Note: the PDK is modified. The flow below ran on ASAP7 with modified .lib files, in which the cells' delays, pin capacitances and power were randomly rescaled. The results are therefore not those of the original ASAP7. The other PDK files (.lef, .gds, wire RC) are unchanged.

### src/rtl/truth_table_scanner_if.sv
// Stimulus/response bus between the truth-table scanner (master) and the
// circuit pair under check plus whoever reads the scan results (slave).
interface truth_table_scanner_if #(
    parameter int N_IN = 3
);
    logic                 start;
    logic                 f_ref;
    logic                 f_alt;
    logic [N_IN-1:0]      stim;
    logic                 busy;
    logic                 done;
    logic [2**N_IN-1:0]   minterms;
    logic                 equiv;
    logic                 mismatch_valid;
    logic [N_IN-1:0]      first_mismatch;

    modport master (
        input  start, f_ref, f_alt,
        output stim, busy, done, minterms, equiv, mismatch_valid, first_mismatch
    );

    modport slave (
        output start, f_ref, f_alt,
        input  stim, busy, done, minterms, equiv, mismatch_valid, first_mismatch
    );
endinterface

### src/rtl/truth_table_scanner.sv
// Walks every input vector of an N_IN-input circuit pair, records the minterm
// mask of f_ref and reports whether f_alt agrees, with the first failing vector.
module truth_table_scanner #(
    parameter int N_IN       = 3,
    parameter int SETTLE_CYC = 1
) (
    input  logic                         clk,
    input  logic                         rst_n,
    truth_table_scanner_if.master        bus
);
    typedef enum logic [1:0] {IDLE, SETTLE, SAMPLE, DONE} state_e;

    localparam logic [3:0]      RELOAD = 4'(SETTLE_CYC - 1);
    localparam logic [N_IN-1:0] LAST   = '1;

    state_e               state_q, state_d;
    logic [3:0]           cnt_q, cnt_d;
    logic [N_IN-1:0]      stim_q, stim_d;
    logic                 busy_q, busy_d;
    logic                 done_q, done_d;
    logic [2**N_IN-1:0]   minterms_q, minterms_d;
    logic                 equiv_q, equiv_d;
    logic                 mv_q, mv_d;
    logic [N_IN-1:0]      fm_q, fm_d;

    // NOTE: every _d gets a default before the case so no path leaves a
    // signal unassigned, which would otherwise infer a latch.
    always_comb begin
        state_d    = state_q;
        cnt_d      = cnt_q;
        stim_d     = stim_q;
        busy_d     = busy_q;
        done_d     = 1'b0;
        minterms_d = minterms_q;
        equiv_d    = equiv_q;
        mv_d       = mv_q;
        fm_d       = fm_q;

        case (state_q)
            IDLE: begin
                if (bus.start) begin
                    stim_d     = '0;
                    minterms_d = '0;
                    mv_d       = 1'b0;
                    fm_d       = '0;
                    equiv_d    = 1'b1;
                    cnt_d      = RELOAD;
                    busy_d     = 1'b1;
                    state_d    = SETTLE;
                end
            end
            SETTLE: begin
                if (cnt_q == 4'd0) state_d = SAMPLE;
                else               cnt_d   = cnt_q - 4'd1;
            end
            SAMPLE: begin
                minterms_d[stim_q] = bus.f_ref;
                if (bus.f_ref != bus.f_alt) begin
                    equiv_d = 1'b0;
                    // Only the first disagreement is latched as the reported vector.
                    if (!mv_q) begin
                        fm_d = stim_q;
                        mv_d = 1'b1;
                    end
                end
                if (stim_q == LAST) begin
                    busy_d  = 1'b0;
                    done_d  = 1'b1;
                    state_d = DONE;
                end else begin
                    stim_d  = stim_q + 1'b1;
                    cnt_d   = RELOAD;
                    state_d = SETTLE;
                end
            end
            DONE:    state_d = IDLE;
            default: state_d = IDLE;
        endcase
    end

    // NOTE: sequential state uses non-blocking assignments so every register
    // samples its pre-edge _d value regardless of statement order.
    always_ff @(posedge clk or negedge rst_n) begin
        if (!rst_n) begin
            state_q    <= IDLE;
            cnt_q      <= '0;
            stim_q     <= '0;
            busy_q     <= 1'b0;
            done_q     <= 1'b0;
            minterms_q <= '0;
            equiv_q    <= 1'b0;
            mv_q       <= 1'b0;
            fm_q       <= '0;
        end else begin
            state_q    <= state_d;
            cnt_q      <= cnt_d;
            stim_q     <= stim_d;
            busy_q     <= busy_d;
            done_q     <= done_d;
            minterms_q <= minterms_d;
            equiv_q    <= equiv_d;
            mv_q       <= mv_d;
            fm_q       <= fm_d;
        end
    end

    assign bus.stim           = stim_q;
    assign bus.busy           = busy_q;
    assign bus.done           = done_q;
    assign bus.minterms       = minterms_q;
    assign bus.equiv          = equiv_q;
    assign bus.mismatch_valid = mv_q;
    assign bus.first_mismatch = fm_q;
endmodule
### src/flat_wrapper.sv
// flat-port wrapper written by rule: the top's interface ports become plain ports
module truth_table_scanner_flat 
#(
    parameter int N_IN       = 3,
    parameter int SETTLE_CYC = 1
)
  (clk, rst_n, bus_start, bus_f_ref, bus_f_alt, bus_stim, bus_busy, bus_done, bus_minterms, bus_equiv, bus_mismatch_valid, bus_first_mismatch);
  truth_table_scanner_if #(.N_IN(N_IN)) bus_i ();
  input  logic clk;
  input  logic rst_n;
  input wire logic [$bits(bus_i.start)-1:0] bus_start;
  input wire logic [$bits(bus_i.f_ref)-1:0] bus_f_ref;
  input wire logic [$bits(bus_i.f_alt)-1:0] bus_f_alt;
  output wire logic [$bits(bus_i.stim)-1:0] bus_stim;
  output wire logic [$bits(bus_i.busy)-1:0] bus_busy;
  output wire logic [$bits(bus_i.done)-1:0] bus_done;
  output wire logic [$bits(bus_i.minterms)-1:0] bus_minterms;
  output wire logic [$bits(bus_i.equiv)-1:0] bus_equiv;
  output wire logic [$bits(bus_i.mismatch_valid)-1:0] bus_mismatch_valid;
  output wire logic [$bits(bus_i.first_mismatch)-1:0] bus_first_mismatch;
  assign bus_i.start = bus_start;
  assign bus_i.f_ref = bus_f_ref;
  assign bus_i.f_alt = bus_f_alt;
  assign bus_stim = bus_i.stim;
  assign bus_busy = bus_i.busy;
  assign bus_done = bus_i.done;
  assign bus_minterms = bus_i.minterms;
  assign bus_equiv = bus_i.equiv;
  assign bus_mismatch_valid = bus_i.mismatch_valid;
  assign bus_first_mismatch = bus_i.first_mismatch;
  truth_table_scanner #(.N_IN(N_IN), .SETTLE_CYC(SETTLE_CYC)) u_core (.clk(clk), .rst_n(rst_n), .bus(bus_i));
endmodule
### config.mk
export PLATFORM = asap7
export DESIGN_NAME = truth_table_scanner_flat
export DESIGN_NICKNAME = d
export VERILOG_FILES = /design/src/rtl/truth_table_scanner_if.sv /design/src/rtl/truth_table_scanner.sv /design/src/flat_wrapper.sv
export SDC_FILE = /design/constraint.sdc
export NUM_CORES = 1
export LEC_CHECK = 0
export BUFFER_PORTS_ARGS = -buffer_cell BUFx2_ASAP7_75t_R
export CAP_MARGIN = 20
export CORE_MARGIN = 2
export CORE_UTILIZATION = 55
export CORNER = TC
export DETAILED_ROUTE_END_ITERATION = 8
export PLACE_DENSITY = 0.77
export SLEW_MARGIN = 20
export SYNTH_ARGS = -nofsm -noshare
export SYNTH_HDL_FRONTEND = slang
export SYNTH_SLANG_ARGS = --single-unit
export TC_NLDM_LIB_FILES = /design/modified/asap7sc7p5t_AO_RVT_TT_nldm_211120.lib /design/modified/asap7sc7p5t_INVBUF_RVT_TT_nldm_220122.lib /design/modified/asap7sc7p5t_OA_RVT_TT_nldm_211120.lib /design/modified/asap7sc7p5t_SIMPLE_RVT_TT_nldm_211120.lib /design/modified/asap7sc7p5t_SEQ_RVT_TT_nldm_220123.lib
### constraint.sdc
# times in ps, capacitances in fF
create_clock -name clk -period 650 [get_ports clk]
set_input_delay 130 -clock clk [delete_from_list [all_inputs] [get_ports clk]]
set_output_delay 130 -clock clk [all_outputs]
set_load 1 [all_outputs]
### asap7_excerpts/config.mk
# From asap7/config.mk (excerpt)
# A value set with ?= is a default, which the design's own settings replace.
export DONT_USE_CELLS          = *x1p*_ASAP7* *xp*_ASAP7*
export DONT_USE_CELLS          += SDF* ICG*
export PLACE_DENSITY ?= 0.60
export MIN_ROUTING_LAYER       ?= M2
export MIN_CLK_ROUTING_LAYER   ?= M4
export MAX_ROUTING_LAYER       ?= M7
### asap7_excerpts/tech.lef
# From asap7/lef/asap7_tech_1x_201209.lef (excerpt)
LAYER M1
  TYPE ROUTING ;
  DIRECTION VERTICAL ;
  PITCH 0.036 ;
  WIDTH 0.018 ;
END M1
LAYER M2
  TYPE ROUTING ;
  DIRECTION HORIZONTAL ;
  WIDTH 0.018 ;
  PITCH 0.045 0.036 ;
END M2
LAYER M3
  TYPE ROUTING ;
  DIRECTION VERTICAL ;
  PITCH 0.036 ;
  WIDTH 0.018 ;
END M3
LAYER M4
  TYPE ROUTING ;
  DIRECTION HORIZONTAL ;
  PITCH 0.048 ;
  WIDTH 0.024 ;
END M4
LAYER M5
  TYPE ROUTING ;
  DIRECTION VERTICAL ;
  PITCH 0.048 ;
  WIDTH 0.024 ;
END M5
LAYER M6
  TYPE ROUTING ;
  DIRECTION HORIZONTAL ;
  PITCH 0.064 ;
  WIDTH 0.032 ;
END M6
LAYER M7
  TYPE ROUTING ;
  DIRECTION VERTICAL ;
  PITCH 0.064 ;
  WIDTH 0.032 ;
  TYPE ROUTING ;
  DIRECTION VERTICAL ;
END M7
# From asap7/lef/asap7sc7p5t_28_R_1x_220121a.lef (excerpt)
SITE asap7sc7p5t
  CLASS CORE ;
  SIZE 0.054 BY 0.270 ;
END asap7sc7p5t
### asap7_excerpts/setRC.tcl
# From asap7/setRC.tcl (excerpt)
# kohm/um and fF/um, for estimates until the routed wires are extracted.
set_layer_rc -layer M2 -resistance 4.62311E-02 -capacitance 1.84542E-01
set_layer_rc -layer M3 -resistance 3.63251E-02 -capacitance 1.53955E-01
set_layer_rc -layer M4 -resistance 2.03083E-02 -capacitance 1.89434E-01
set_layer_rc -layer M5 -resistance 1.93005E-02 -capacitance 1.71593E-01
set_layer_rc -layer M6 -resistance 1.18619E-02 -capacitance 1.76146E-01
set_layer_rc -layer M7 -resistance 1.25311E-02 -capacitance 1.47030E-01
set_wire_rc -signal -resistance 3.23151E-02 -capacitance 1.73323E-01
set_wire_rc -clock -resistance 5.13971E-02 -capacitance 1.44549E-01
### asap7_excerpts/modified/cells.lib
/* Modified .lib (not the original ASAP7 values) */
/* Excerpt of the modified library that the flow read. Cells: for some kinds of gate, the type with
   the most total area after synthesis of run 1. Some cells of the worst setup path after layout of
   run 1 are included. Delay tables are given for some arcs of that path, cut to the rows and
   columns near its slews and loads. The other tables are samples, cut to their first index points.
   Units and nominal conditions, the same in each file, are given once. Other cells, attributes and
   tables are omitted. */
/* /design/modified/asap7sc7p5t_AO_RVT_TT_nldm_211120.lib (modified) */
library (asap7sc7p5t_AO_RVT_TT_nldm_211120) {
  delay_model : table_lookup;
  capacitive_load_unit (1,ff);
  leakage_power_unit : "1pW";
  time_unit : "1ps";
  voltage_unit : "1V";
  input_threshold_pct_fall : 50;
  input_threshold_pct_rise : 50;
  nom_voltage : 0.7;
  output_threshold_pct_fall : 50;
  output_threshold_pct_rise : 50;
  slew_lower_threshold_pct_fall : 10;
  slew_lower_threshold_pct_rise : 10;
  slew_upper_threshold_pct_fall : 90;
  slew_upper_threshold_pct_rise : 90;
  lu_table_template (delay_template_7x7_x1) {
    variable_1 : input_net_transition;
    variable_2 : total_output_net_capacitance;
  }
  power_lut_template (power_template_7x7_x1) {
    variable_1 : input_transition_time;
    variable_2 : total_output_net_capacitance;
  }
  cell (AO21x1_ASAP7_75t_R) {
    area : 0.08748;
    leakage_power () {
      value : 203.839;
    }
    pin (Y) {
      direction : output;
      function : "(A1 * A2) + (B)";
      timing () {
        related_pin : "A1";
        timing_sense : positive_unate;
        timing_type : combinational;
        cell_rise (delay_template_7x7_x1) {
          index_1 ("5, 10");
          index_2 ("0.72, 1.44, 2.88");
          values ( \
            "19.8576, 23.7552, 30.8374", \
            "21.1771, 25.0728, 32.1485" \
          );
        }
      }
      internal_power () {
        related_pin : "B";
        when : "(!A1 * !A2)";
        rise_power (power_template_7x7_x1) {
          index_1 ("5, 10, 20");
          index_2 ("0.72, 1.44");
          values ( \
            "0.0616539, 0.0641269", \
            "0.0591163, 0.0614496", \
            "0.05663, 0.0585964" \
          );
        }
      }
    }
    pin (A1) {
      direction : input;
      capacitance : 0.628308;
    }
    pin (A2) {
      direction : input;
      capacitance : 0.644123;
    }
    pin (B) {
      direction : input;
      capacitance : 0.644933;
    }
  }
}
/* /design/modified/asap7sc7p5t_INVBUF_RVT_TT_nldm_220122.lib (modified) */
library (asap7sc7p5t_INVBUF_RVT_TT_nldm_211120) {
  lu_table_template (delay_template_7x7_x1) {
    variable_1 : input_net_transition;
    variable_2 : total_output_net_capacitance;
  }
  power_lut_template (power_template_7x7_x1) {
    variable_1 : input_transition_time;
    variable_2 : total_output_net_capacitance;
  }
  cell (BUFx2_ASAP7_75t_R) {
    area : 0.0729;
    pin (Y) {
      direction : output;
      function : "A";
      timing () {
        related_pin : "A";
        timing_sense : positive_unate;
        timing_type : combinational;
        cell_rise (delay_template_7x7_x1) {
          index_1 ("80, 160");
          index_2 ("1.44, 2.88");
          values ( \
            "35.3253, 38.8729", \
            "45.0965, 48.9545" \
          );
        }
      }
    }
    pin (A) {
      direction : input;
      capacitance : 0.683877;
    }
  }
  cell (BUFx6f_ASAP7_75t_R) {
    area : 0.1458;
    leakage_power () {
      value : 527.961;
    }
    pin (Y) {
      direction : output;
      function : "A";
    }
    pin (A) {
      direction : input;
      capacitance : 1.53967;
    }
  }
  cell (INVx1_ASAP7_75t_R) {
    area : 0.04374;
    leakage_power () {
      value : 107.433;
    }
    pin (Y) {
      direction : output;
      function : "!A";
      timing () {
        related_pin : "A";
        timing_sense : negative_unate;
        timing_type : combinational;
        cell_rise (delay_template_7x7_x1) {
          index_1 ("80, 160, 320");
          index_2 ("1.44, 2.88, 5.76");
          values ( \
            "41.06, 56.5614, 79.3066", \
            "55.9249, 77.4691, 109.165", \
            "75.9822, 105.498, 150.164" \
          );
        }
      }
      internal_power () {
        related_pin : "A";
        rise_power (power_template_7x7_x1) {
          index_1 ("5, 10, 20");
          index_2 ("0.72, 1.44");
          values ( \
            "0.0996923, 0.102301", \
            "0.0953143, 0.0977752", \
            "0.0937793, 0.0953348" \
          );
        }
      }
    }
    pin (A) {
      direction : input;
      capacitance : 0.818305;
    }
  }
}
/* /design/modified/asap7sc7p5t_OA_RVT_TT_nldm_211120.lib (modified) */
library (asap7sc7p5t_OA_RVT_TT_nldm_211120) {
  lu_table_template (delay_template_7x7_x1) {
    variable_1 : input_net_transition;
    variable_2 : total_output_net_capacitance;
  }
  cell (OAI21x1_ASAP7_75t_R) {
    area : 0.11664;
    leakage_power () {
      value : 266.161;
    }
    pin (Y) {
      direction : output;
      function : "(!A1 * !A2) + (!B)";
      timing () {
        related_pin : "A1";
        timing_sense : negative_unate;
        timing_type : combinational;
        cell_rise (delay_template_7x7_x1) {
          index_1 ("5, 10, 20");
          index_2 ("0.72, 1.44, 2.88");
          values ( \
            "10.4349, 13.3132, 19.0256", \
            "11.9671, 14.8743, 20.6227", \
            "15.1452, 18.2032, 23.9716" \
          );
        }
      }
    }
    pin (A1) {
      direction : input;
      capacitance : 1.12352;
    }
    pin (A2) {
      direction : input;
      capacitance : 0.962022;
    }
    pin (B) {
      direction : input;
      capacitance : 1.2632;
    }
  }
}
/* /design/modified/asap7sc7p5t_SIMPLE_RVT_TT_nldm_211120.lib (modified) */
library (asap7sc7p5t_SIMPLE_RVT_TT_nldm_211120) {
  lu_table_template (delay_template_7x7_x1) {
    variable_1 : input_net_transition;
    variable_2 : total_output_net_capacitance;
  }
  cell (AND2x2_ASAP7_75t_R) {
    area : 0.08748;
    leakage_power () {
      value : 259.13;
    }
    pin (Y) {
      direction : output;
      function : "(A * B)";
      timing () {
        related_pin : "A";
        timing_sense : positive_unate;
        timing_type : combinational;
        cell_rise (delay_template_7x7_x1) {
          index_1 ("5, 10, 20");
          index_2 ("1.44, 2.88");
          values ( \
            "21.3875, 25.3314", \
            "22.7207, 26.6527", \
            "25.2616, 29.1868" \
          );
        }
      }
    }
    pin (A) {
      direction : input;
      capacitance : 0.521992;
    }
    pin (B) {
      direction : input;
      capacitance : 0.568428;
    }
  }
  cell (NAND2x1_ASAP7_75t_R) {
    area : 0.08748;
    leakage_power () {
      value : 197.981;
    }
    pin (Y) {
      direction : output;
      function : "(!A) + (!B)";
      timing () {
        related_pin : "A";
        timing_sense : negative_unate;
        timing_type : combinational;
        cell_rise (delay_template_7x7_x1) {
          index_1 ("5, 10, 20");
          index_2 ("0.72, 1.44");
          values ( \
            "9.13185, 11.7403", \
            "10.6414, 13.3355", \
            "13.8606, 16.504" \
          );
        }
      }
    }
    pin (A) {
      direction : input;
      capacitance : 1.24763;
    }
    pin (B) {
      direction : input;
      capacitance : 1.24782;
    }
  }
  cell (NOR2x1_ASAP7_75t_R) {
    area : 0.08748;
    leakage_power () {
      value : 133.762;
    }
    pin (Y) {
      direction : output;
      function : "(!A * !B)";
      timing () {
        related_pin : "A";
        timing_sense : negative_unate;
        timing_type : combinational;
        cell_rise (delay_template_7x7_x1) {
          index_1 ("5, 10, 20");
          index_2 ("0.72, 1.44");
          values ( \
            "8.73638, 11.3774", \
            "10.1517, 12.8136", \
            "12.3989, 15.3609" \
          );
        }
      }
    }
    pin (A) {
      direction : input;
      capacitance : 1.01137;
    }
    pin (B) {
      direction : input;
      capacitance : 1.02735;
    }
  }
  cell (OR4x1_ASAP7_75t_R) {
    area : 0.10206;
    leakage_power () {
      value : 250.492;
    }
    pin (Y) {
      direction : output;
      function : "(A) + (B) + (C) + (D)";
      timing () {
        related_pin : "A";
        timing_sense : positive_unate;
        timing_type : combinational;
        cell_rise (delay_template_7x7_x1) {
          index_1 ("5, 10, 20");
          index_2 ("0.72, 1.44");
          values ( \
            "16.3308, 20.0403", \
            "18.3816, 22.0735", \
            "21.9086, 25.6028" \
          );
        }
      }
    }
    pin (A) {
      direction : input;
      capacitance : 0.61406;
    }
    pin (B) {
      direction : input;
      capacitance : 0.568411;
    }
    pin (C) {
      direction : input;
      capacitance : 0.56421;
    }
    pin (D) {
      direction : input;
      capacitance : 0.584249;
    }
  }
  cell (TIEHIx1_ASAP7_75t_R) {
    area : 0.04374;
    leakage_power () {
      value : 2.19208;
    }
    pin (H) {
      direction : output;
      function : "1";
    }
  }
  cell (XOR2x2_ASAP7_75t_R) {
    area : 0.16038;
    leakage_power () {
      value : 552.771;
    }
    pin (Y) {
      direction : output;
      function : "(A * !B) + (!A * B)";
      timing () {
        related_pin : "A";
        timing_sense : positive_unate;
        timing_type : combinational;
        when : "!B";
        cell_rise (delay_template_7x7_x1) {
          index_1 ("5, 10");
          index_2 ("1.44, 2.88");
          values ( \
            "18.8138, 22.0046", \
            "19.7991, 22.9876" \
          );
        }
      }
    }
    pin (A) {
      direction : input;
      capacitance : 1.00371;
    }
    pin (B) {
      direction : input;
      capacitance : 1.05951;
    }
  }
}
/* /design/modified/asap7sc7p5t_SEQ_RVT_TT_nldm_220123.lib (modified) */
library (asap7sc7p5t_SEQ_RVT_TT_nldm_220123) {
  lu_table_template (delay_template_7x7) {
    variable_1 : input_net_transition;
    variable_2 : total_output_net_capacitance;
  }
  power_lut_template (passive_power_template_7x1) {
    variable_1 : input_transition_time;
  }
  cell (DFFASRHQNx1_ASAP7_75t_R) {
    area : 0.37908;
    leakage_power () {
      value : 802.183;
    }
    pin (QN) {
      direction : output;
      function : "IQN";
      timing () {
        related_pin : "CLK";
        timing_sense : non_unate;
        timing_type : rising_edge;
        cell_fall (delay_template_7x7) {
          index_1 ("20, 40");
          index_2 ("2.88, 5.76, 11.52");
          values ( \
            "91.8289, 108.887, 136.346", \
            "99.0269, 116.09, 143.568" \
          );
        }
      }
    }
    pin (CLK) {
      direction : input;
      capacitance : 0.467528;
      internal_power () {
        when : "(!D * !RESETN * !SETN * !QN)";
        rise_power (passive_power_template_7x1) {
          index_1 ("5, 10, 20");
          values ( \
            "0.259004, 0.256185, 0.251451" \
          );
        }
      }
    }
    pin (D) {
      direction : input;
      capacitance : 0.567296;
    }
    pin (RESETN) {
      direction : input;
      capacitance : 0.747188;
    }
    pin (SETN) {
      direction : input;
      capacitance : 1.09024;
    }
    ff (IQN,IQNN) {
      clear : "!SETN";
      clocked_on : "CLK";
      next_state : "!D";
      preset : "!RESETN";
    }
  }
}
Results with the modified .lib:
-- Use of the excerpt's cells after synthesis of run 1
- instances and area (library cell ; number ; area (sq um)):
    DFFASRHQNx1 ; 24 ; 9.098
    INVx1 ; 25 ; 1.094
    AO21x1 ; 12 ; 1.050
    OR4x1 ; 7 ; 0.714
    AND2x2 ; 8 ; 0.700
    NAND2x1 ; 4 ; 0.350
    OAI21x1 ; 3 ; 0.350
    BUFx6f ; 2 ; 0.292
    NOR2x1 ; 3 ; 0.262
    BUFx2 ; 3 ; 0.219
    XOR2x2 ; 1 ; 0.160
    TIEHIx1 ; 1 ; 0.044
    types not in the excerpt (18) ; 43 ; 4.913
    total ; 136 ; 19.246

-- Slew, load and delay along the final worst setup path of run 1
With extracted wires. A load is pins plus wire; the timer also models wire resistance, so a delay can differ from the table's value at that load.
- path type: register to output
- launch clock arrival: 50.2 ps
- arcs (library cell ; pins ; edge in and out ; wire delay to the input (ps) ; input slew (ps) ; fanout ; load (fF) ; cell delay (ps) ; output arrival (ps)):
    DFFASRHQNx1 ; CLK to QN ; rise to fall ; 0.0 ; 39.8 ; 11 ; 8.59 ; 128.9 ; 179.0
    INVx1 ; A to Y ; fall to rise ; 1.3 ; 99.4 ; 7 ; 5.02 ; 79.8 ; 260.2
    BUFx2 ; A to Y ; rise to rise ; 0.5 ; 100.1 ; 1 ; 1.18 ; 37.1 ; 297.8
- arrival: 297.9 ps
- data required time: 520.0 ps
- path slack: 222.1 ps

Results with the modified .lib:
==> Implementation_results.wiki, run 1 <==
{| class="wikitable"
! Metric !! Value
|-
| Outcome || complete, no violations
|-
| Starting density of the core || 0.582
|-
| Data required time at the worst endpoint || 520 ps
|-
| Number of warnings printed during yosys synthesis || 1
|-
| Total Routed Length || ~360 um
|-
| Die boundary height || around 9.9 um
|-
| Clock slew at reported path FFs || 40 ps
|-
| Routability-driven placement congestion ratio || slightly above 0.5
|-
| DRC violations left || 0
|-
| Post-DP HPWL || 281 um
|-
| Length of the first detailed-routing pass in iterations || 3
|-
| Total standard cell area after synthesis || slightly below 20 um^2
|-
| Clock sink count || 24
|-
| Worst supply voltage drop on vdd || 0.00477 V
|-
| Number of buffers on the longest clock path || 2
|-
| Path type of the worst setup path || reg2out
|-
| Wire length of the first global-routing pass || ~570 um
|-
| Cell types with the largest area share after synthesis || DFFASRHQNx1_ASAP7_75t_R (47%), INVx1_ASAP7_75t_R (5.7%), AO21x1_ASAP7_75t_R (5.5%)
|-
| Reported max-cap violation count || 0
|-
| Distinct cell type count of the synthesized netlist || 30
|-
| Crit end category || output pin
|-
| Delay of the slowest cell on the worst path || 129 ps
|-
| Antenna diode instance count || 0
|-
| Total congestion overflow || 0
|-
| PostCTS Resize Cnt || 0
|-
| Iteration-0 DRC count of the detailed router || 45
|-
| Floorplan die width || 9.92 um
|-
| Share of synthesized area occupied by flip-flops and latches || 0.473
|-
| Post-CTS Hold Buffers || 0
|-
| Crit path cell chain || INVx1 > BUFx2
|-
| Clock Root Buffer || BUFx2_ASAP7_75t_R
|-
| Fraction of the cycle the final worst path needs || 0.658
|-
| Overall routing resource usage || 0.0439
|-
| Total count of max-transition violations in the final report || 0
|-
| Area Overhead vs Synth || 17.5%
|-
| Peak fanout along the critical path || 11
|-
| Measured slew at the worst slew-check pin || 136 ps
|-
| Routed M2 length || 125 um
|-
| M4 WL post-DR || approximately 46 um
|-
| Antenna Nets Post-Route || 0
|-
| Clk Latency, worst-skew pair || 50 ps
|-
| Worst hold path class || reg2reg
|-
| Post-route setup TNS || 0 ps
|-
| Kind of start point of the critical path || flop
|-
| Final critical delay including setup and external delays || 428 ps
|-
| Mapped Cells || 136
|-
| # setup viols final || 0
|-
| Vias after detailed routing || ~1400
|-
| Largest net degree at the start of global routing || 25
|-
| Worst hold margin || 69.7 ps
|-
| Detail-routed via count per cell || 6.19
|-
| Fraction of layout cells with a size suffix above 1 || 0.249
|-
| Average cell area after synthesis || about 0.14 um^2
|-
| Clock skew || roughly 5.4 ps
|-
| Number of stages on the worst hold path || 1
|-
| Leakage component of the power || 0.0300 uW
|-
| Die Outline Area || between 90 and 100 um^2
|-
| Final hold vios || 0
|-
| F_max || 2340 MHz
|-
| Leading cell types in the layout, fill and taps excluded || INVx1_ASAP7_75t_R (25), BUFx2_ASAP7_75t_R (25), DFFASRHQNx1_ASAP7_75t_R (24), TIEHIx1_ASAP7_75t_R (24), AO21x1_ASAP7_75t_R (12)
|-
| Unrepaired setup endpoints after global routing || no
|-
| Number of buffers inserted by port buffering || 22
|-
| Share of the core filled with cells in the final layout || 0.684
|-
| Number of cells on the worst reg-to-reg path || 4
|-
| Slowest CP cell || DFFASRHQNx1_ASAP7_75t_R
|-
| Average routed wire per standard cell || 1.63 um
|-
| Top cell type by total area after synthesis || DFFASRHQNx1_ASAP7_75t_R
|-
| H-tree levels || 1
|-
| Standard cell core area || 33.1 um^2
|-
| Post-CTS setup buffer count || 0
|-
| P per Cell Area || 7220 nW/um^2
|-
| Slew headroom || 0.574
|-
| Number of primary I/O pins || 23
|-
| CP Data Arrival Time || just under 300 ps
|-
| Number of clock buffers inserted by TritonCTS || 3
|-
| Flip-flop and latch count after synthesis || 24
|-
| Standard-cell rows || 21
|-
| Via count of the first global-routing pass || 1226
|-
| Number of nets in the finished design || between 150 and 200
|-
| Share of the synthesized area in the top cell type || 0.473
|-
| Routed length on M3 || approximately 180 um
|-
| Clock tree from TritonCTS || built
|}
where the power goes:
| group | leakage (uW) | switching (uW) | internal, uW |
|---|---|---|---|
| Combinational | 0.0194 | 47.6 | 28.1 |
| Sequential | 0.0103 | 21.8 | 50.0 |
| Clock | 0.000264 | 12.5 | 3.29 |
| Total | 0.0300 | 81.9 | 81.4 |
metal layers:
| metal | global-route usage | share of wire |
|---|---|---|
| M4 | 0.0197 | 0.13 |
| M5 | 0.0104 | 0.014 |
| M6 | 0 | 0 |
| M3 | 0.0908 | 0.51 |
| M7 | 0 | 0 |
| M2 | 0.0926 | 0.35 |
cell families after synthesis:
| kind of cell | after synthesis | share of synthesized area |
|---|---|---|
| compound gates | 37 | 0.227 |
| xor+xnor | 1 | 0.00833 |
| buf+inv | 33 | 0.0977 |
| flops | 24 | 0.473 |
| other cells | 1 | 0.00227 |
| simple gates | 40 | 0.192 |
synthesized netlist by cell type (all sizes together):
library cell / instances
NAND2: 4
OR2: 1
AO221: 4
AO21: 13
AND2: 8
DFFASRHQN: 24
AND3: 6
XOR2: 1
AND5: 2
BUF: 7
AOI22: 2
OA22: 1
TIEHI: 1
AOI211: 4
OA211: 1
OR4: 7
INV: 26
OA21: 3
AO32: 4
NOR2: 3
AND4: 2
AOI21: 2
OR3: 7
OAI21: 3
registers in the layout, summed over array words and instances (netlist names):
register and flops:
u_core.bus.equiv 1, u_core.bus.busy 1, u_core.bus.minterms 8, u_core.bus.mismatch_valid 1, u_core.bus.first_mismatch 3, u_core.cnt_q 4, u_core.bus.stim 3, u_core.bus.done 1
u_core.state_q 2
per-stage QoR:
step / worst slack, ps / instances / cell area [um^2] / power (uW)
6_report: 222 / 219 / 22.6 / 163
5_1_grt: 209 / 219 / 22.6 / 171
3_3_place_gp: 283 / 216 / 22.4 / 148
3_5_place_dp: 281 / 216 / 22.4 / 149
2_1_floorplan: 322 / 159 / 20.3 / 136
4_1_cts: 223 / 219 / 22.6 / 164
final timing paths:
path | end | start | slack (ps)
worst max-delay path | bus_stim[0] | u_core.bus.stim[0]$_DFFE_PN0P_ | 222
max in group asynchronous | u_core.cnt_q[1]$_DFFE_PN0P_ | rst_n | 542
worst min register to register | u_core.bus.equiv$_DFFE_PN0P_ | u_core.bus.equiv$_DFFE_PN0P_ | 70
worst max register to register | u_core.bus.stim[1]$_DFFE_PN0P_ | u_core.state_q[1]$_DFFE_PN0P_ | 279
worst min-delay path | u_core.bus.equiv$_DFFE_PN0P_ | u_core.bus.equiv$_DFFE_PN0P_ | 70
min in group asynchronous | u_core.bus.stim[2]$_DFFE_PN0P_ | rst_n | 74
cell type report:
| cell class | instances | area, um^2 |
|---|---|---|
| fill | 171 | 10.5 |
| sequential | 24 | 9.10 |
| multi-input combinational | 78 | 8.22 |
| timing repair buffer | 22 | 1.60 |
| tap | 42 | 1.22 |
| inverter | 26 | 1.20 |
| tie | 24 | 1.05 |
| clock buffer | 3 | 0.219 |
worst max-delay path: cells and delay by family, from the launching register on:
family	cells	cell delay [ps]
buffers and inverters	2	117
flip-flops	1	129
(Power assumes the default switching activity.)
==> run 2, diff against run 1 <==
Clock period 650 ps to 430 ps, I/O delays scaled along.
Results with the modified .lib:
==> run 2 against run 1 <==
Die area is the same. Critical path depth is the same. Utilization grew 0.66 points. Clock-buffer cell count is the same. Clock power grew 57%. Flip-flop and latch count is the same. Setup slack lost 170 ps. Sequential share of layout area shrank 0.39 points.
==> Implementation_results.wiki, run 2 (synthesis gave the netlist of run 1 again) <==
{| class="wikitable"
! Metric !! Value
|-
| Final critical delay including setup and external delays || 379 ps
|-
| Path type of the worst setup path || reg2out
|-
| Leakage component of the power || 0.0304 uW
|-
| Total congestion overflow || 0
|-
| Routing usage on M4 || 0.0197
|-
| Leading cell types in the layout, fill and taps excluded || INVx1_ASAP7_75t_R (26), BUFx2_ASAP7_75t_R (25), DFFASRHQNx1_ASAP7_75t_R (24), TIEHIx1_ASAP7_75t_R (24), AO21x1_ASAP7_75t_R (12)
|-
| Antenna Nets Post-Route || 0
|-
| Crit end category || output pin
|-
| # setup viols final || 0
|-
| Number of primary I/O pins || 23
|-
| Reported max-cap violation count || 0
|-
| P per Cell Area || between 10000 and 15000 nW/um^2
|-
| Floorplan die width || 9.92 um
|-
| Worst reg2reg path endpoint || u_core.bus.stim[1]$_DFFE_PN0P_
|-
| CP Data Arrival Time || 293 ps
|-
| Iteration-0 DRC count of the detailed router || 59
|-
| F_max || 2640 MHz
|-
| Number of buffers inserted by port buffering || 22
|-
| Total count of max-transition violations in the final report || 0
|-
| Antenna diode instance count || 0
|-
| Wire length of the first global-routing pass || just over 600 um
|-
| Measured slew at the worst slew-check pin || between 100 and 150 ps
|-
| Starting density of the core || 0.582
|-
| H-tree levels || 1
|-
| DRC violations left || 0
|-
| Slew headroom || 0.615
|-
| Combinational share of power || 0.488
|-
| PostCTS Resize Cnt || 0
|-
| Die boundary height || about 9.9 um
|-
| Number of clock buffers inserted by TritonCTS || 3
|-
| Standard cell core area || 33.1 um^2
|-
| Area Overhead vs Synth || 18.6%
|-
| Outcome || complete, no violations
|-
| Via count of the first global-routing pass || 1278
|-
| Switching share of power || 0.502
|-
| Non-Filler Instances || 222
|-
| Clock slew at reported path FFs || 41 ps
|-
| Worst hold path class || in2async
|-
| Buffer and inverter count on the worst path || 2
|-
| Peak fanout along the critical path || 11
|-
| Summed area of non-filler cells in the final layout || 22.8 um^2
|-
| Detail-routed via count per cell || 6.26
|-
| Total placed instance area || 22.6 um^2
|-
| Largest net degree at the start of global routing || 25
|-
| Clock skew || 5.29 ps
|-
| Average routed wire per standard cell || 1.68 um
|-
| Clk Latency, worst-skew pair || 51 ps
|-
| Flip-flop count of the largest register, all copies and words added || 8
|-
| Unrepaired setup endpoints after global routing || no
|-
| Critical path depth || 2
|-
| Grt M3 use || 0.0973
|-
| Sum of internal, switching and leakage power || roughly 250 uW
|-
| Most common cell after layout, fill and taps aside || INVx1_ASAP7_75t_R
|-
| Total net switching power || 126 uW
|-
| Post-route setup TNS || 0 ps
|-
| Worst supply voltage drop on vdd || 0.00833 V
|-
| Final hold vios || 0
|-
| Clock sink count || 24
|-
| Slowest CP cell || DFFASRHQNx1_ASAP7_75t_R
|-
| Post-CTS Hold Buffers || 0
|-
| Clock Root Buffer || BUFx2_ASAP7_75t_R
|-
| Data required time at the worst endpoint || 344 ps
|-
| Vias after detailed routing || 1390
|-
| Fraction of M2 tracks used by global routing || 0.0995
|-
| Overall routing resource usage || 0.0471
|-
| Crit-path leading delay family || flip-flops
|-
| Standard-cell rows || 21
|-
| Routability-driven placement congestion ratio || 0.545
|-
| Number of buffers on the longest clock path || 2
|-
| Flop pwr share || 0.413
|-
| Number of cells on the worst reg-to-reg path || 4
|-
| Crit path cell chain || INVx1 > BUFx2
|-
| Die Outline Area || 98.3 um^2
|-
| Length of the first detailed-routing pass in iterations || 3
|-
| Cells after DPL || 218
|-
| Clock tree from TritonCTS || built
|-
| Cell-internal power || ~130 uW
|-
| Delay of the slowest cell on the worst path || ~130 ps
|-
| Post-DP HPWL || 290 um
|-
| Fraction of the cycle the final worst path needs || 0.883
|-
| Reg-to-reg setup timing slack || 94 ps
|-
| Clk network pwr share || 0.099
|-
| GR peak layer || M2
|-
| Fraction of layout cells with a size suffix above 1 || 0.256
|-
| Total Routed Length || 372 um
|-
| Share of the core filled with cells in the final layout || 0.690
|-
| Post-CTS setup buffer count || 0
|-
| Kind of start point of the critical path || flop
|-
| Source of the worst register-to-register timing path || u_core.bus.stim[0]$_DFFE_PN0P_
|-
| Number of nets in the finished design || ~190
|}
==> run 2: cell count changes in the layout (fill, tap and decap cells not counted), sizes merged <==
cell | before | now
INV | 26 | 27
BUF | 25 | 27
==> run 2: worst max-delay path by stage <==
stage | start | to | slack [ps]
after floorplan | u_core.state_q[1]$_DFFE_PN0P_ | u_core.bus.minterms[2]$_DFFE_PN0P_ | 121
after global placement | u_core.bus.stim[0]$_DFFE_PN0P_ | u_core.bus.stim[1]$_DFFE_PN0P_ | 104
after detailed placement | u_core.bus.stim[0]$_DFFE_PN0P_ | u_core.bus.stim[1]$_DFFE_PN0P_ | 100
after CTS | u_core.bus.stim[0]$_DFFE_PN0P_ | bus_stim[0] | 49
after global routing | u_core.bus.stim[0]$_DFFE_PN0P_ | bus_stim[0] | 34
final | u_core.bus.stim[0]$_DFFE_PN0P_ | bus_stim[0] | 51
==> run 2: metrics by stage <==
step	worst slack, ps	hold WS (ps)
CTS	49.0	32.8
finish	50.5	31.2
floorplan	121	59.1
global placement	104	71.8
global route	33.5	30.4
detailed placement	100	75.2
==> run 2: routing by layer <==
metal | wire [um] | vias up | share of wire
M6 | 0 | 0 | 0
M5 | 8 | 0 | 0.022
M3 | 187 | 108 | 0.50
M4 | 50 | 15 | 0.13
M7 | 0 | - | 0
M1 | - | 535 | -
M2 | 125 | 732 | 0.34
==> run 2: power groups by stage <==
stage                     clock network (uW)  logic, uW  registers, uW
after floorplan                            0        110           94.8
after global placement                     0        122            105
after detailed placement                   0        123            106
after CTS                               25.4        123            104
after global routing                    27.6        130            106
final                                   24.8        123            104
==> run 2: area by class of cell <==
| cell class | count | area (um^2) |
|---|---|---|
| clock inverter | 1 | 0.0437 |
| clock buffer | 3 | 0.219 |
| tap | 42 | 1.22 |
| tie | 24 | 1.05 |
| fill | 181 | 10.2 |
| sequential | 24 | 9.10 |
| multi-input combinational | 78 | 8.22 |
| timing repair buffer | 24 | 1.78 |
| inverter | 26 | 1.20 |
==> run 2: worst register-to-register path, stage by stage, from the launching register on <==
cell,delay (ps)
DFFASRHQNx1_ASAP7_75t_R,127
OR3x1_ASAP7_75t_R,69
OR3x2_ASAP7_75t_R,69
INVx5_ASAP7_75t_R,22
AO221x2_ASAP7_75t_R,30
==> run 3, diff against run 2 <==
Settings changed: CORE_UTILIZATION 55 to 56, PLACE_DENSITY 0.77 to 0.78.
Results with the modified .lib:
==> run 3 against run 2 <==
Total power is essentially flat. Flip-flop and latch count is the same. Register-to-register slack lost 3 ps. Clock skew shrank 0.67 ps. Non-clock buffer count is the same. Clock-buffer cell count is the same. Utilization grew 0.65 points. Fmax shrank 0.19%.
==> Implementation_results.wiki, run 3 (synthesis gave the netlist of run 1 again) <==
{| class="wikitable"
! Metric !! Value
|-
| Worst hold path class || in2async
|-
| Clock tree from TritonCTS || built
|-
| Most common cell after layout, fill and taps aside || INVx1_ASAP7_75t_R
|-
| # setup viols final || 0
|-
| P per Cell Area || approximately 11000 nW/um^2
|-
| Floorplan die width || 9.86 um
|-
| Iteration-0 DRC count of the detailed router || 52
|-
| CP Data Arrival Time || 294 ps
|-
| Flip-flop count of the largest register, all copies and words added || 8
|-
| Fraction of layout cells with a size suffix above 1 || 0.256
|-
| Die boundary height || about 9.9 um
|-
| Post-CTS Hold Buffers || 0
|-
| Measured slew at the worst slew-check pin || 117 ps
|-
| Fill cell total of the finished layout || 192
|-
| Clock Root Buffer || BUFx2_ASAP7_75t_R
|-
| Via count of the first global-routing pass || 1247
|-
| Crit end category || output pin
|-
| Vias after detailed routing || 1435
|-
| Antenna diode instance count || 0
|-
| F_max || roughly 2600 MHz
|-
| Total Routed Length || about 360 um
|-
| Antenna Nets Post-Route || 0
|-
| Path type of the worst setup path || reg2out
|-
| DRC violations left || 0
|-
| Clock skew || 4.62 ps
|-
| Detail-routed via count per cell || 6.46
|-
| PostCTS Resize Cnt || 0
|-
| Clock slew at reported path FFs || between 40 and 50 ps
|-
| Outcome || complete, no violations
|-
| Worst supply voltage drop on vdd || roughly 0.0067 V
|-
| Number of clock buffers inserted by TritonCTS || 3
|-
| Number of nets in the finished design || 186
|-
| Largest net degree at the start of global routing || 25
|-
| Kind of start point of the critical path || flop
|-
| Starting density of the core || 0.587
|-
| Final critical delay including setup and external delays || 380 ps
|-
| H-tree levels || 1
|-
| Clk Latency, worst-skew pair || between 50 and 60 ps
|-
| M4 WL post-DR || 40 um
|-
| Post-DP HPWL || 277 um
|-
| Post-CTS setup buffer count || 0
|-
| Standard cell core area || 32.8 um^2
|-
| Length of the first detailed-routing pass in iterations || 3
|-
| Number of buffers inserted by port buffering || 22
|-
| Average routed wire per standard cell || 1.62 um
|-
| Routed length on M3 || 180 um
|-
| Unrepaired setup endpoints after global routing || no
|-
| Non-Filler Instances || between 200 and 250
|-
| Overall routing resource usage || 0.0445
|-
| Total count of max-transition violations in the final report || 0
|-
| Wire length of the first global-routing pass || between 500 and 600 um
|-
| Area Overhead vs Synth || 18.6%
|-
| Die Outline Area || 97.3 um^2
|-
| Reported max-cap violation count || 0
|-
| Routed M2 length || ~130 um
|-
| Final hold vios || 0
|-
| Post-route setup TNS || 0 ps
|-
| Clock sink count || 24
|-
| Slew headroom || 0.634
|-
| Number of buffers on the longest clock path || 2
|-
| Peak fanout along the critical path || 11
|-
| Leakage component of the power || between 0.03 and 0.04 uW
|-
| Sum of internal, switching and leakage power || 251 uW
|-
| Routability-driven placement congestion ratio || about 0.54
|-
| Leading cell types in the layout, fill and taps excluded || INVx1_ASAP7_75t_R (26), BUFx2_ASAP7_75t_R (25), DFFASRHQNx1_ASAP7_75t_R (24), TIEHIx1_ASAP7_75t_R (24), AO21x1_ASAP7_75t_R (12)
|-
| Standard-cell rows || 21
|-
| Cells after DPL || ~220
|-
| Data required time at the worst endpoint || 344 ps
|-
| Fraction of the cycle the final worst path needs || 0.884
|-
| Number of primary I/O pins || 23
|-
| Total congestion overflow || 0
|}
-- run 3: cell counts in the layout (fill, tap and decap cells not counted) --
Identical to the previous run, type by type.
-- run 3: worst paths after layout --
| kind | slack (ps) | depth (start not counted) | from | to |
|---|---|---|---|---|
| min | 31 | 1 | rst_n | u_core.bus.busy$_DFFE_PN0P_ |
| max reg2reg | 92 | 4 | u_core.bus.stim[0]$_DFFE_PN0P_ | u_core.bus.stim[1]$_DFFE_PN0P_ |
| min in group clk | 53 | 2 | bus_f_ref | u_core.bus.minterms[7]$_DFFE_PN0P_ |
| max | 50 | 2 | u_core.bus.stim[0]$_DFFE_PN0P_ | bus_stim[0] |
| min reg2reg | 70 | 1 | u_core.bus.equiv$_DFFE_PN0P_ | u_core.bus.equiv$_DFFE_PN0P_ |
| max in group asynchronous | 368 | 1 | rst_n | u_core.bus.stim[0]$_DFFE_PN0P_ |
-- run 3: critical path: stages (launching register included) --
cell	delay [ps]
DFFASRHQNx1_ASAP7_75t_R	128
INVx1_ASAP7_75t_R	77
BUFx2_ASAP7_75t_R	37
-- run 3: final cells by class --
type | instances | area [um^2] | share of cell area
clock buffers | 3 | 0.219 | 0.00958
clock inverters | 1 | 0.0437 | 0.00192
inverters | 26 | 1.20 | 0.0524
multi-input cells | 78 | 8.22 | 0.360
flip-flops and latches | 24 | 9.10 | 0.398
well taps | 42 | 1.22 | 0.0536
tie cells | 24 | 1.05 | 0.0460
repair buffers | 24 | 1.78 | 0.0779
-- run 3: power by group --
part / switching [uW] / internal, uW
Clock: 20.0 / 5.30
Combinational: 79.3 / 44.2
Sequential: 26.8 / 75.5
-- run 3: per-stage QoR --
step,util,area [um^2],setup slack (ps),hold slack (ps)
final,0.697,22.8,49.8,31.4
after global routing,0.697,22.8,35.9,29.8
after CTS,0.697,22.8,49.0,31.8
after detailed placement,0.689,22.6,99.3,72.4
after global placement,0.689,22.6,105,72.1
after floorplan,-,20.3,121,59.1
-- run 3: routing by layer --
metal  part of all wire  global-route usage
M5                0.025              0.0134
M7                    0                   0
M6                    0                   0
M4                 0.11              0.0182
M2                 0.36              0.0989
M3                 0.50              0.0864
